[config.mk]
export PLATFORM = asap7
export DESIGN_NAME = map_access_arbiter
export DESIGN_NICKNAME = d
export VERILOG_FILES = /design/src/rtl/map_arb_pkg.sv /design/src/rtl/rr_arbiter.sv /design/src/rtl/map_access_arbiter.sv
export SDC_FILE = /design/constraint.sdc
export NUM_CORES = 1
export LEC_CHECK = 0
export BUFFER_PORTS_ARGS = -buffer_cell BUFx2_ASAP7_75t_R
export CORE_MARGIN = 2.5
export CORE_UTILIZATION = 45
export CORNER = BC
export CTS_CLUSTER_DIAMETER = 20
export DETAILED_ROUTE_END_ITERATION = 6
export GPL_ROUTABILITY_DRIVEN = 0
export PLACE_DENSITY = 0.71
export SETUP_SLACK_MARGIN = 15.0
export SLEW_MARGIN = 0
export SYNTH_ARGS = -nofsm -noshare
export SYNTH_HDL_FRONTEND = slang
export SYNTH_SLANG_ARGS = --single-unit
export TNS_END_PERCENT = 100
[constraint.sdc]
# times in ps, capacitances in fF
create_clock -name CLOCK_50 -period 320 [get_ports CLOCK_50]
set_input_delay 64 -clock CLOCK_50 [delete_from_list [all_inputs] [get_ports CLOCK_50]]
set_output_delay 64 -clock CLOCK_50 [all_outputs]
set_load 2 [all_outputs]
[src/rtl/map_arb_pkg.sv]
// rtl/map_arb_pkg.sv - shared types, map geometry and tile nibble helpers for the map access arbiter
package map_arb_pkg;

    localparam int MAP_ROWS = 30;
    localparam int MAP_COLS = 40;
    localparam int TILE_W   = 4;
    localparam int WORD_W   = 160;

    typedef enum logic [3:0] {
        EMPTY = 4'd0,
        WALL  = 4'd1,
        DOT   = 4'd2,
        PILL  = 4'd3
    } tile_t;

    typedef enum logic [2:0] {
        S_IDLE,
        S_READ,
        S_CAPT,
        S_WRITE,
        S_RESP
    } arb_state_t;

    // Column 0 sits in the most significant nibble, so shift the wanted nibble up to the top.
    function automatic logic [TILE_W-1:0] tile_of(input logic [WORD_W-1:0] word, input logic [5:0] col);
        logic [WORD_W-1:0] sh;
        sh = word << {col, 2'b00};
        return sh[WORD_W-1 -: TILE_W];
    endfunction

    // Zero the nibble of one column, leaving the rest of the row word intact.
    function automatic logic [WORD_W-1:0] clear_tile(input logic [WORD_W-1:0] word, input logic [5:0] col);
        logic [WORD_W-1:0] mask;
        mask = {{TILE_W{1'b1}}, {(WORD_W-TILE_W){1'b0}}} >> {col, 2'b00};
        return word & ~mask;
    endfunction

endpackage

[src/rtl/rr_arbiter.sv]
// rtl/rr_arbiter.sv - combinational round-robin arbiter with optional requester-0 priority
module rr_arbiter #(
    parameter int NREQ = 3,
    parameter int PW   = $clog2(NREQ)
) (
    input  logic [NREQ-1:0] req,
    input  logic [PW-1:0]   ptr,
    input  logic            prio_en,
    output logic [NREQ-1:0] gnt,
    output logic [PW-1:0]   win
);

    logic [2*NREQ-1:0] dbl;
    logic [NREQ-1:0]   rot;
    logic              found;
    int                off;
    int                win_i;

    // Rotate requests so the pointer position is bit 0, take the first set bit, map back.
    always_comb begin
        dbl   = {req, req} >> ptr;
        rot   = dbl[NREQ-1:0];
        found = 1'b0;
        off   = 0;
        for (int j = 0; j < NREQ; j++) begin
            if (!found && rot[j]) begin
                found = 1'b1;
                off   = j;
            end
        end
        win_i = int'(ptr) + off;
        if (win_i >= NREQ) begin
            win_i = win_i - NREQ;
        end
        win = win_i[PW-1:0];
        gnt = found ? (NREQ'(1) << win) : '0;
        if (prio_en && req[0]) begin
            win = '0;
            gnt = NREQ'(1);
        end
    end

endmodule

[src/rtl/map_access_arbiter.sv]
// rtl/map_access_arbiter.sv - tile-map RAM port arbiter with read/clear sequencing (option: MAP_ARB_PRIO_EN)
module map_access_arbiter
    import map_arb_pkg::*;
#(
    parameter int NREQ = 3,
    parameter int ROWS = MAP_ROWS,
    parameter int COLS = MAP_COLS
) (
    input  logic                     CLOCK_50,
    input  logic                     reset,
    input  logic                     init_busy,
    input  logic [NREQ-1:0]          req,
    input  logic [NREQ-1:0]          req_clr,
    input  logic [NREQ*5-1:0]        req_row,
    input  logic [NREQ*6-1:0]        req_col,
    output logic [NREQ-1:0]          gnt,
    output logic                     rsp_valid,
    output logic [$clog2(NREQ)-1:0]  rsp_id,
    output logic [3:0]               rsp_tile,
    output logic [4:0]               ram_addr,
    output logic [WORD_W-1:0]        ram_wdata,
    output logic                     ram_wren,
    input  logic [WORD_W-1:0]        ram_q,
    output logic [15:0]              dots_cleared,
    output logic                     busy
);

    localparam int PW = $clog2(NREQ);

`ifdef MAP_ARB_PRIO_EN
    localparam bit PRIO_EN = 1'b1;
`else
    localparam bit PRIO_EN = 1'b0;
`endif

    arb_state_t          state_q, state_d;
    logic [PW-1:0]       ptr_q;
    logic [4:0]          row_q;
    logic [5:0]          col_q;
    logic                clr_q;
    logic [PW-1:0]       id_q;
    logic [WORD_W-1:0]   word_q;
    logic [3:0]          tile_q;

    logic [NREQ-1:0]     arb_gnt;
    logic [PW-1:0]       arb_win;
    logic [NREQ*5-1:0]   row_sh;
    logic [NREQ*6-1:0]   col_sh;
    logic [4:0]          sel_row;
    logic [5:0]          sel_col;
    logic                sel_clr;
    logic                sel_oor;
    logic                accept;
    logic [3:0]          cap_tile;

    rr_arbiter #(.NREQ(NREQ), .PW(PW)) u_arb (
        .req     (req),
        .ptr     (ptr_q),
        .prio_en (PRIO_EN),
        .gnt     (arb_gnt),
        .win     (arb_win)
    );

    // Pick the winner's address fields and decide the next step of the read-modify-write sequence.
    always_comb begin
        row_sh    = req_row >> (int'(arb_win) * 5);
        col_sh    = req_col >> (int'(arb_win) * 6);
        sel_row   = row_sh[4:0];
        sel_col   = col_sh[5:0];
        sel_clr   = req_clr[arb_win];
        sel_oor   = (int'(sel_row) >= ROWS) || (int'(sel_col) >= COLS);
        cap_tile  = tile_of(ram_q, col_q);
        state_d   = state_q;
        accept    = 1'b0;
        gnt       = '0;
        ram_addr  = '0;
        ram_wdata = '0;
        ram_wren  = 1'b0;
        rsp_valid = 1'b0;
        rsp_id    = '0;
        rsp_tile  = '0;
        case (state_q)
            S_IDLE: begin
                if (reset && !init_busy && (|req)) begin
                    accept  = 1'b1;
                    gnt     = arb_gnt;
                    state_d = sel_oor ? S_RESP : S_READ;
                end
            end
            S_READ: begin
                ram_addr = row_q;
                state_d  = S_CAPT;
            end
            S_CAPT: begin
                if (clr_q && (cap_tile == DOT || cap_tile == PILL)) begin
                    state_d = S_WRITE;
                end else begin
                    state_d = S_RESP;
                end
            end
            S_WRITE: begin
                ram_addr  = row_q;
                ram_wdata = clear_tile(word_q, col_q);
                ram_wren  = 1'b1;
                state_d   = S_RESP;
            end
            S_RESP: begin
                rsp_valid = 1'b1;
                rsp_id    = id_q;
                rsp_tile  = tile_q;
                state_d   = S_IDLE;
            end
            default: state_d = S_IDLE;
        endcase
    end

    // State register, request latches, round-robin pointer and the cleared-dot counter.
    always_ff @(posedge CLOCK_50) begin
        if (!reset) begin
            state_q      <= S_IDLE;
            ptr_q        <= '0;
            row_q        <= '0;
            col_q        <= '0;
            clr_q        <= 1'b0;
            id_q         <= '0;
            word_q       <= '0;
            tile_q       <= '0;
            dots_cleared <= '0;
        end else begin
            state_q <= state_d;
            if (accept) begin
                row_q  <= sel_row;
                col_q  <= sel_col;
                clr_q  <= sel_clr;
                id_q   <= arb_win;
                tile_q <= WALL;
                // A priority grant to requester 0 leaves the rotation of the others untouched.
                if (!(PRIO_EN && req[0])) begin
                    ptr_q <= (arb_win == PW'(NREQ-1)) ? '0 : arb_win + 1'b1;
                end
            end
            if (state_q == S_CAPT) begin
                word_q <= ram_q;
                tile_q <= cap_tile;
            end
            if (state_q == S_WRITE && tile_q == DOT && dots_cleared != 16'hFFFF) begin
                dots_cleared <= dots_cleared + 16'd1;
            end
        end
    end

    assign busy = (state_q != S_IDLE);

endmodule

==> results of run 1 <==
critical path, delay by kind of cell (launching register included):
kind | cells | cell delay (ps)
AOI/OAI and AO/OA | 1 | 26
buffers and inverters | 2 | 44
DFF | 1 | 50
and+or+nand+nor | 3 | 46
final cells by class:
class	instances	area share, %
Clock inverter	3	0.124
Inverter	45	1.07
Multi-Input combinational cell	924	47.5
Sequential cell	198	28.9
Tap cell	138	2.01
Timing Repair Buffer	457	17.7
Clock buffer	28	2.75
flip-flops by register name (all words and copies together) (netlist names):
signal	flops
word_q	160
dots_cleared	16
col_q	6
row_q	5
tile_q	4
state_q	3
id_q	2
clr_q	1
ptr_q	1
power groups by stage:
stage	Sequential, uW	Combinational [uW]	Clock [uW]
floorplan	1210	706	0
CTS	1190	886	834
global route	1200	967	860
detailed placement	1220	854	0
finish	1190	935	831
global placement	1220	848	0
routing by layer:
metal	vias to the layer above	track usage [%]	share of wire, %
M7	-	0	0
M6	0	0.129	0.14
M5	4	5.87	8.7
M4	300	6.89	16
M3	1299	20.9	42
M2	7590	23.7	33
M1	5205	-	-
how the worst min path moves through the flow:
stage	slack, ps	end
6_report	17	word_q[125]
2_1_floorplan	41	id_q[1]
5_1_grt	12	word_q[117]
3_3_place_gp	43	id_q[1]
3_5_place_dp	43	id_q[1]
4_1_cts	15	word_q[117]
per-stage QoR:
stage / util (%) / area [sq um]
6_report: 57.2 / 200
3_5_place_dp: 53.8 / 188
5_1_grt: 57.2 / 200
2_1_floorplan: - / 160
3_3_place_gp: 53.8 / 188
4_1_cts: 56.2 / 197
Yosys cell counts, drive strengths merged, types with 7 or more instances:
cell type	instances
OR4	8
OA211	195
AOI21	8
AND3	34
OR3	17
DFFHQN	198
INV	45
BUF	96
NAND2	196
AO221	19
AO21	97
OA21	13
AOI211	10
AND4	8
OR2	21
AND2	67
NOR2	178
AO222	7
cells by family after synthesis:
| group | synth area share [%] |
|---|---|
| xor+xnor | 0.401 |
| simple gates | 29.5 |
| flops | 36.1 |
| compound gates | 28.2 |
| buf+inv | 5.87 |
cell usage in the layout, fill, tap and decap left out, types with 4 or more instances in the layout:
| cell type | Yosys | routed |
|---|---|---|
| AND2x2 | 67 | 61 |
| AND2x4 | 0 | 6 |
| AND3x1 | 34 | 23 |
| AND3x4 | 0 | 8 |
| AND4x1 | 8 | 8 |
| AO21x1 | 97 | 61 |
| AO21x2 | 0 | 36 |
| AO221x1 | 19 | 19 |
| AO222x2 | 7 | 7 |
| AO22x1 | 5 | 5 |
| AO32x1 | 5 | 5 |
| AOI211x1 | 10 | 10 |
| AOI21x1 | 8 | 8 |
| AOI221x1 | 5 | 5 |
| BUFx10 | 0 | 17 |
| BUFx2 | 85 | 392 |
| BUFx3 | 6 | 52 |
| BUFx4f | 3 | 4 |
| BUFx6f | 2 | 11 |
| DFFHQNx1 | 198 | 193 |
| DFFHQNx2 | 0 | 5 |
| INVx1 | 42 | 37 |
| INVx2 | 2 | 5 |
| INVx3 | 1 | 4 |
| NAND2x1 | 196 | 195 |
| NOR2x1 | 178 | 178 |
| OA211x2 | 195 | 195 |
| OA21x2 | 13 | 13 |
| OA31x2 | 5 | 5 |
| OAI21x1 | 5 | 5 |
| OR2x2 | 21 | 21 |
| OR3x1 | 16 | 14 |
| OR4x1 | 8 | 8 |
| XNOR2x2 | 4 | 4 |
repair_timing:
item	in CTS	in global routing
setup buffers	9	18
endpoints found under the setup margin	163	163
pin swaps	2	6
gates cloned	2	6
resized for setup	65	43
==> impl_metrics.json, run 1 <==
{
  "placed_cells": 1727,
  "worstMarginPinSlew_ps": 196,
  "rr_endpoint": "state_q[1]",
  "synth_seq_cells": 198,
  "cts_tree": "built",
  "start_kind": "flop",
  "crit_path_max_fanout": 34,
  "ir_drop_uv": 5520,
  "initial_core_util_pct": 45.7,
  "pwr-share-comb_pct": 31.6,
  "synthTopCellsByArea": "DFFHQNx1 36%, OA211x2 14%, NAND2x1 11%",
  "wl_m4_microns": 928,
  "fin_skew_ps": 3.99,
  "setup_tns_ps": 0,
  "synth_top_cell_area_share_pct": 36.1,
  "swShare_pct": 30.4,
  "ctsHoldBuffers": 0,
  "dr_wl_m3_mm": 2.45,
  "first_iter_violations": 384,
  "cp_data_required_time_ps": 256,
  "critPathCaptureType": "output pin",
  "io-pin-count": 395,
  "p_int_uw": 2060,
  "die_x_microns": 23.9,
  "ys_async_sr_fraction_pct": 0,
  "fp.dieH_microns": 23.9,
  "yosys_most_used_dff": "DFFHQNx1",
  "r2r_start": "col_q[1]",
  "wirelength_m2_mm": 1.92,
  "drive_gt1_share_pct": 52.9,
  "grt_use_total_pct": 11.6,
  "worstHoldStart": "ram_q[125]",
  "post_synth_num_cell_types": 37,
  "drt_pre_antenna_iters": 4,
  "synth_warnings": 1,
  "p_seq_share_pct": 40.3,
  "drt-total-wl_mm": 5.82,
  "post-route-period-util_pct": 93.7,
  "hold_viol": 0,
  "grt_pass1_vias": 12600,
  "worstSetupStartpoint": "col_q[1]",
  "multi_input_area_sq_um": 95.2,
  "synthToLayoutAreaGrowth_pct": 25.2,
  "path_class": "flop to output pin",
  "dr_total_vias": 14400,
  "cts_made_buffers": 17,
  "clk_pin_slew_worst_paths_ps": 17,
  "holdPathStages": 2,
  "gr-total-overflow": 0,
  "synth_cells": 1261,
  "setup_violations": 0,
  "core_area_sq_um": 350,
  "instances_no_fill": 1793,
  "max-slew-margin-rel_pct": 38.9,
  "regArea_sq_um": 57.8,
  "num_rows": 69,
  "cts-root-buf": "BUFx4",
  "grt_max_degree": 107,
  "hp-class": "primary input to flop",
  "outcome": "finished clean",
  "antenna_left": 0,
  "crit_arrival_ps": 236,
  "drc": 0,
  "cp_slowest_stage_delay_ps": 50,
  "cts_buffer_depth": 2,
  "power_density_nw_per_um2": 14800,
  "fmax_mhz": 3340,
  "place_hpwl_mm": 4.48,
  "synth.net_count": 1463,
  "layout.nets": 1845,
  "r2r_cells": 10,
  "crit_chain": "BUFx10, AND2x4, AND2x4, AO21x2, NOR2x1, BUFx2",
  "clkPwrFrac_pct": 28.1,
  "seq_area_frac_synth_pct": 36.1,
  "synth.avg_cell_area_sq_um": 0.127,
  "die-area_sq_um": 569,
  "viasPerCell": 8.03,
  "leakage_uw": 0.131,
  "rsz0062_at_grt": "true",
  "post-route-min-period_ps": 300,
  "maxSlewViolCount": 0,
  "cts_sinks": 198,
  "netlist_area_sq_um": 160,
  "n_antenna_cell": 0,
  "clk_latency_ps": 65,
  "n_fill_cell": 1877,
  "holdWs_ps": 16.7,
  "grt_pass1_wl_mm": 7.99,
  "path_common_cell": "AND2x4",
  "cpMaxStageDelayCell": "DFFHQNx2",
  "wire_per_inst_microns": 3.24,
  "io_buffers": 394,
  "netSwitchingPower_uw": 898,
  "setup_ws_ps": 20.3,
  "yosysTopAreaCell": "DFFHQNx1",
  "place_ws_ps": 33.1,
  "drv_cap": 0,
  "regToRegSetupSlack_ps": 35,
  "crit_end": "ram_wdata[110]",
  "p_total_uw": 2960,
  "htree_levels": 4
}
(Power assumes the default switching activity.)
==> run 2: changes to the inputs <==
--- a/config.mk
+++ b/config.mk
@@ -5,6 +5,7 @@
 export SDC_FILE = /design/constraint.sdc
 export NUM_CORES = 1
 export LEC_CHECK = 0
+export ABC_AREA = 1
 export BUFFER_PORTS_ARGS = -buffer_cell BUFx2_ASAP7_75t_R
 export CORE_MARGIN = 2.5
 export CORE_UTILIZATION = 45
@@ -12,7 +13,7 @@
 export CTS_CLUSTER_DIAMETER = 20
 export DETAILED_ROUTE_END_ITERATION = 6
 export GPL_ROUTABILITY_DRIVEN = 0
-export PLACE_DENSITY = 0.71
+export PLACE_DENSITY = 0.7
 export SETUP_SLACK_MARGIN = 15.0
 export SLEW_MARGIN = 0
 export SYNTH_ARGS = -nofsm -noshare
==> constraint.sdc (replaced) <==
# times in ps, capacitances in fF
create_clock -name CLOCK_50 -period 370 [get_ports CLOCK_50]
set_input_delay 74 -clock CLOCK_50 [delete_from_list [all_inputs] [get_ports CLOCK_50]]
set_output_delay 74 -clock CLOCK_50 [all_outputs]
set_load 2 [all_outputs]
==> impl_metrics.json, run 2 <==
{
  "cts_sinks": 198,
  "synth_cells": 1501,
  "power_density_nw_per_um2": 14700,
  "topRoutingLayerUsed": "M5",
  "n_antenna_cell": 0,
  "post_synth_num_cell_types": 37,
  "yosys_most_used_dff": "DFFHQNx1",
  "seq_area_frac_synth_pct": 33.2,
  "synthToLayoutAreaGrowth_pct": 22.2,
  "wire_per_inst_microns": 2.98,
  "post-route-period-util_pct": 95.8,
  "drv_cap": 0,
  "crit_arrival_ps": 281,
  "n_fill_cell": 2178,
  "r2r_cells": 16,
  "wl_m4_microns": 943,
  "die_x_microns": 24.7,
  "synthTopCellsByCount": "393 x OA21x2, 224 x INVx1, 200 x AND3x1",
  "worstHoldStart": "ram_q[89]",
  "initial_core_util_pct": 45.6,
  "outcome": "finished clean",
  "grt_max_degree": 99,
  "clk_latency_ps": 68,
  "grt_use_total_pct": 11.3,
  "setup_tns_ps": 0,
  "r2r_start": "ptr_q[0]",
  "drive_gt1_share_pct": 51.4,
  "rsz0062_at_grt": "true",
  "fmax_mhz": 2820,
  "htree_levels": 4,
  "cts_tree": "built",
  "crit_path_max_fanout": 6,
  "num_rows": 72,
  "post-route-min-period_ps": 355,
  "yosysMostFrequentCell": "OA21x2",
  "yosysTopAreaCell": "DFFHQNx1",
  "regToRegSetupSlack_ps": 68,
  "fp.dieH_microns": 24.7,
  "clk_pin_slew_worst_paths_ps": 19,
  "antenna_left": 0,
  "viasPerCell": 7.63,
  "holdWs_ps": 19.5,
  "io_buffers": 394,
  "hold_viol": 0,
  "die-area_sq_um": 608,
  "hp-class": "primary input to flop",
  "cts-root-buf": "BUFx4",
  "ir_drop_uv": 4200,
  "dr_wl_m3_mm": 2.54,
  "setup_violations": 0,
  "path_class": "flop to output pin",
  "place_hpwl_mm": 4.58,
  "worstSetupStartpoint": "ptr_q[0]",
  "synthTopCellsByArea": "DFFHQNx1 33%, OA21x2 23%, AND3x1 10%",
  "synth_warnings": 1,
  "synth_seq_cells": 198,
  "start_kind": "flop",
  "fin_skew_ps": 4.79,
  "drc": 0,
  "leakage_uw": 0.150,
  "first_iter_violations": 320,
  "synth_top_cell_area_share_pct": 33.2,
  "grt_pass1_vias": 13900,
  "cts_made_buffers": 17,
  "mostFrequentLayoutCells": "393 x OA21x2, 391 x BUFx2, 219 x INVx1, 196 x AND3x1, 194 x DFFHQNx1",
  "max-slew-margin-rel_pct": 32.7,
  "largest_reg_flops": 160,
  "grt_pass1_wl_mm": 8.57,
  "drt_pre_antenna_iters": 4,
  "cp_data_required_time_ps": 296,
  "holdPathStages": 2,
  "ys_async_sr_fraction_pct": 0,
  "synth.net_count": 1703,
  "worstMarginPinSlew_ps": 215,
  "core_area_sq_um": 381,
  "wirelength_m2_mm": 2.09,
  "top_regs": "word_q (160), dots_cleared (16), col_q (6)",
  "layout.nets": 2066,
  "netlist_area_sq_um": 174,
  "critPathCaptureType": "output pin",
  "maxSlewViolCount": 0,
  "largest_register": "word_q",
  "gr-total-overflow": 0,
  "layout.cells.most_common": "OA21x2",
  "drt-total-wl_mm": 6.02,
  "dr_total_vias": 15400,
  "io-pin-count": 395,
  "cts_buffer_depth": 2,
  "synth.avg_cell_area_sq_um": 0.116
}
run 2: cell count changes after synthesis, moves of 20 or more:
cell / before / now
AO22x1: 5 / 61
AO21x1: 97 / 25
OA21x2: 13 / 393
NOR2x1: 178 / 37
OA211x2: 195 / 2
AND3x1: 34 / 200
AOI21x1: 8 / 36
AND2x2: 67 / 23
OR2x2: 21 / 1
INVx1: 42 / 224
BUFx2: 85 / 110
NAND2x1: 196 / 90
OAI21x1: 5 / 32
run 2: final cells by class:
class	instances	area (sq um)	share of cell area, %
Clock buffer	20	4.68	2.20
Timing Repair Buffer	459	35.6	16.7
Sequential cell	198	57.8	27.2
Tap cell	144	4.20	1.98
Clock inverter	12	1.65	0.775
Inverter	230	10.3	4.85
Multi-Input combinational cell	958	98.4	46.3
run 2: metrics by stage:
step | worst slack, ps | utilization (%) | area [sq um] | cells | total power (uW)
2_1_floorplan | 69.0 | - | 174 | 1501 | 2150
3_3_place_gp | 39.8 | 53.0 | 202 | 1959 | 2330
3_5_place_dp | 35.5 | 53.0 | 202 | 1959 | 2330
4_1_cts | 9.20 | 54.9 | 209 | 1999 | 3070
5_1_grt | 3.80 | 55.8 | 213 | 2021 | 3200
6_report | 15.4 | 55.8 | 213 | 2021 | 3120
run 2: worst paths after layout:
| kind | end |
|---|---|
| max | gnt[0] |
| min | word_q[89] |
| max reg2reg | state_q[0] |
| min reg2reg | dots_cleared[8] |
run 2: report_power, final:
group          internal, uW  switching [uW]
logic                   590             693
registers              1040            51.2
clock network           389             352
run 2: kinds of logic after synthesis:
group | count (synthesis) | synth area share [%]
compound gates | 559 | 34.6
xor+xnor | 2 | 0.184
flops | 198 | 33.2
simple gates | 395 | 20.9
buf+inv | 347 | 11.1
run 2: critical path, cell delays in order, from the launching register on:
cell      delay, ps
DFFHQNx2         58
BUFx6f           22
NAND2x2          11
NAND2x1          11
OR4x1            36
OAI21x1           9
NAND2x1          12
NAND2x2          13
AND3x1           21
BUFx3            15
run 2: layer usage:
| layer | GRT usage (%) | vias to the layer above |
|---|---|---|
| M1 | - | 5793 |
| M2 | 23.7 | 8226 |
| M3 | 19.9 | 1150 |
| M4 | 6.83 | 248 |
| M5 | 5.46 | 0 |
| M6 | 0 | 0 |
| M7 | 0 | - |
run 2: what timing repair did:
action                     in CTS  in global routing
resized for setup              16                 26
hold buffers                    0                  0
setup buffers                   8                 20
cloned                          0                  2
setup endpoints to repair     120                135
pin swaps                       4                 27
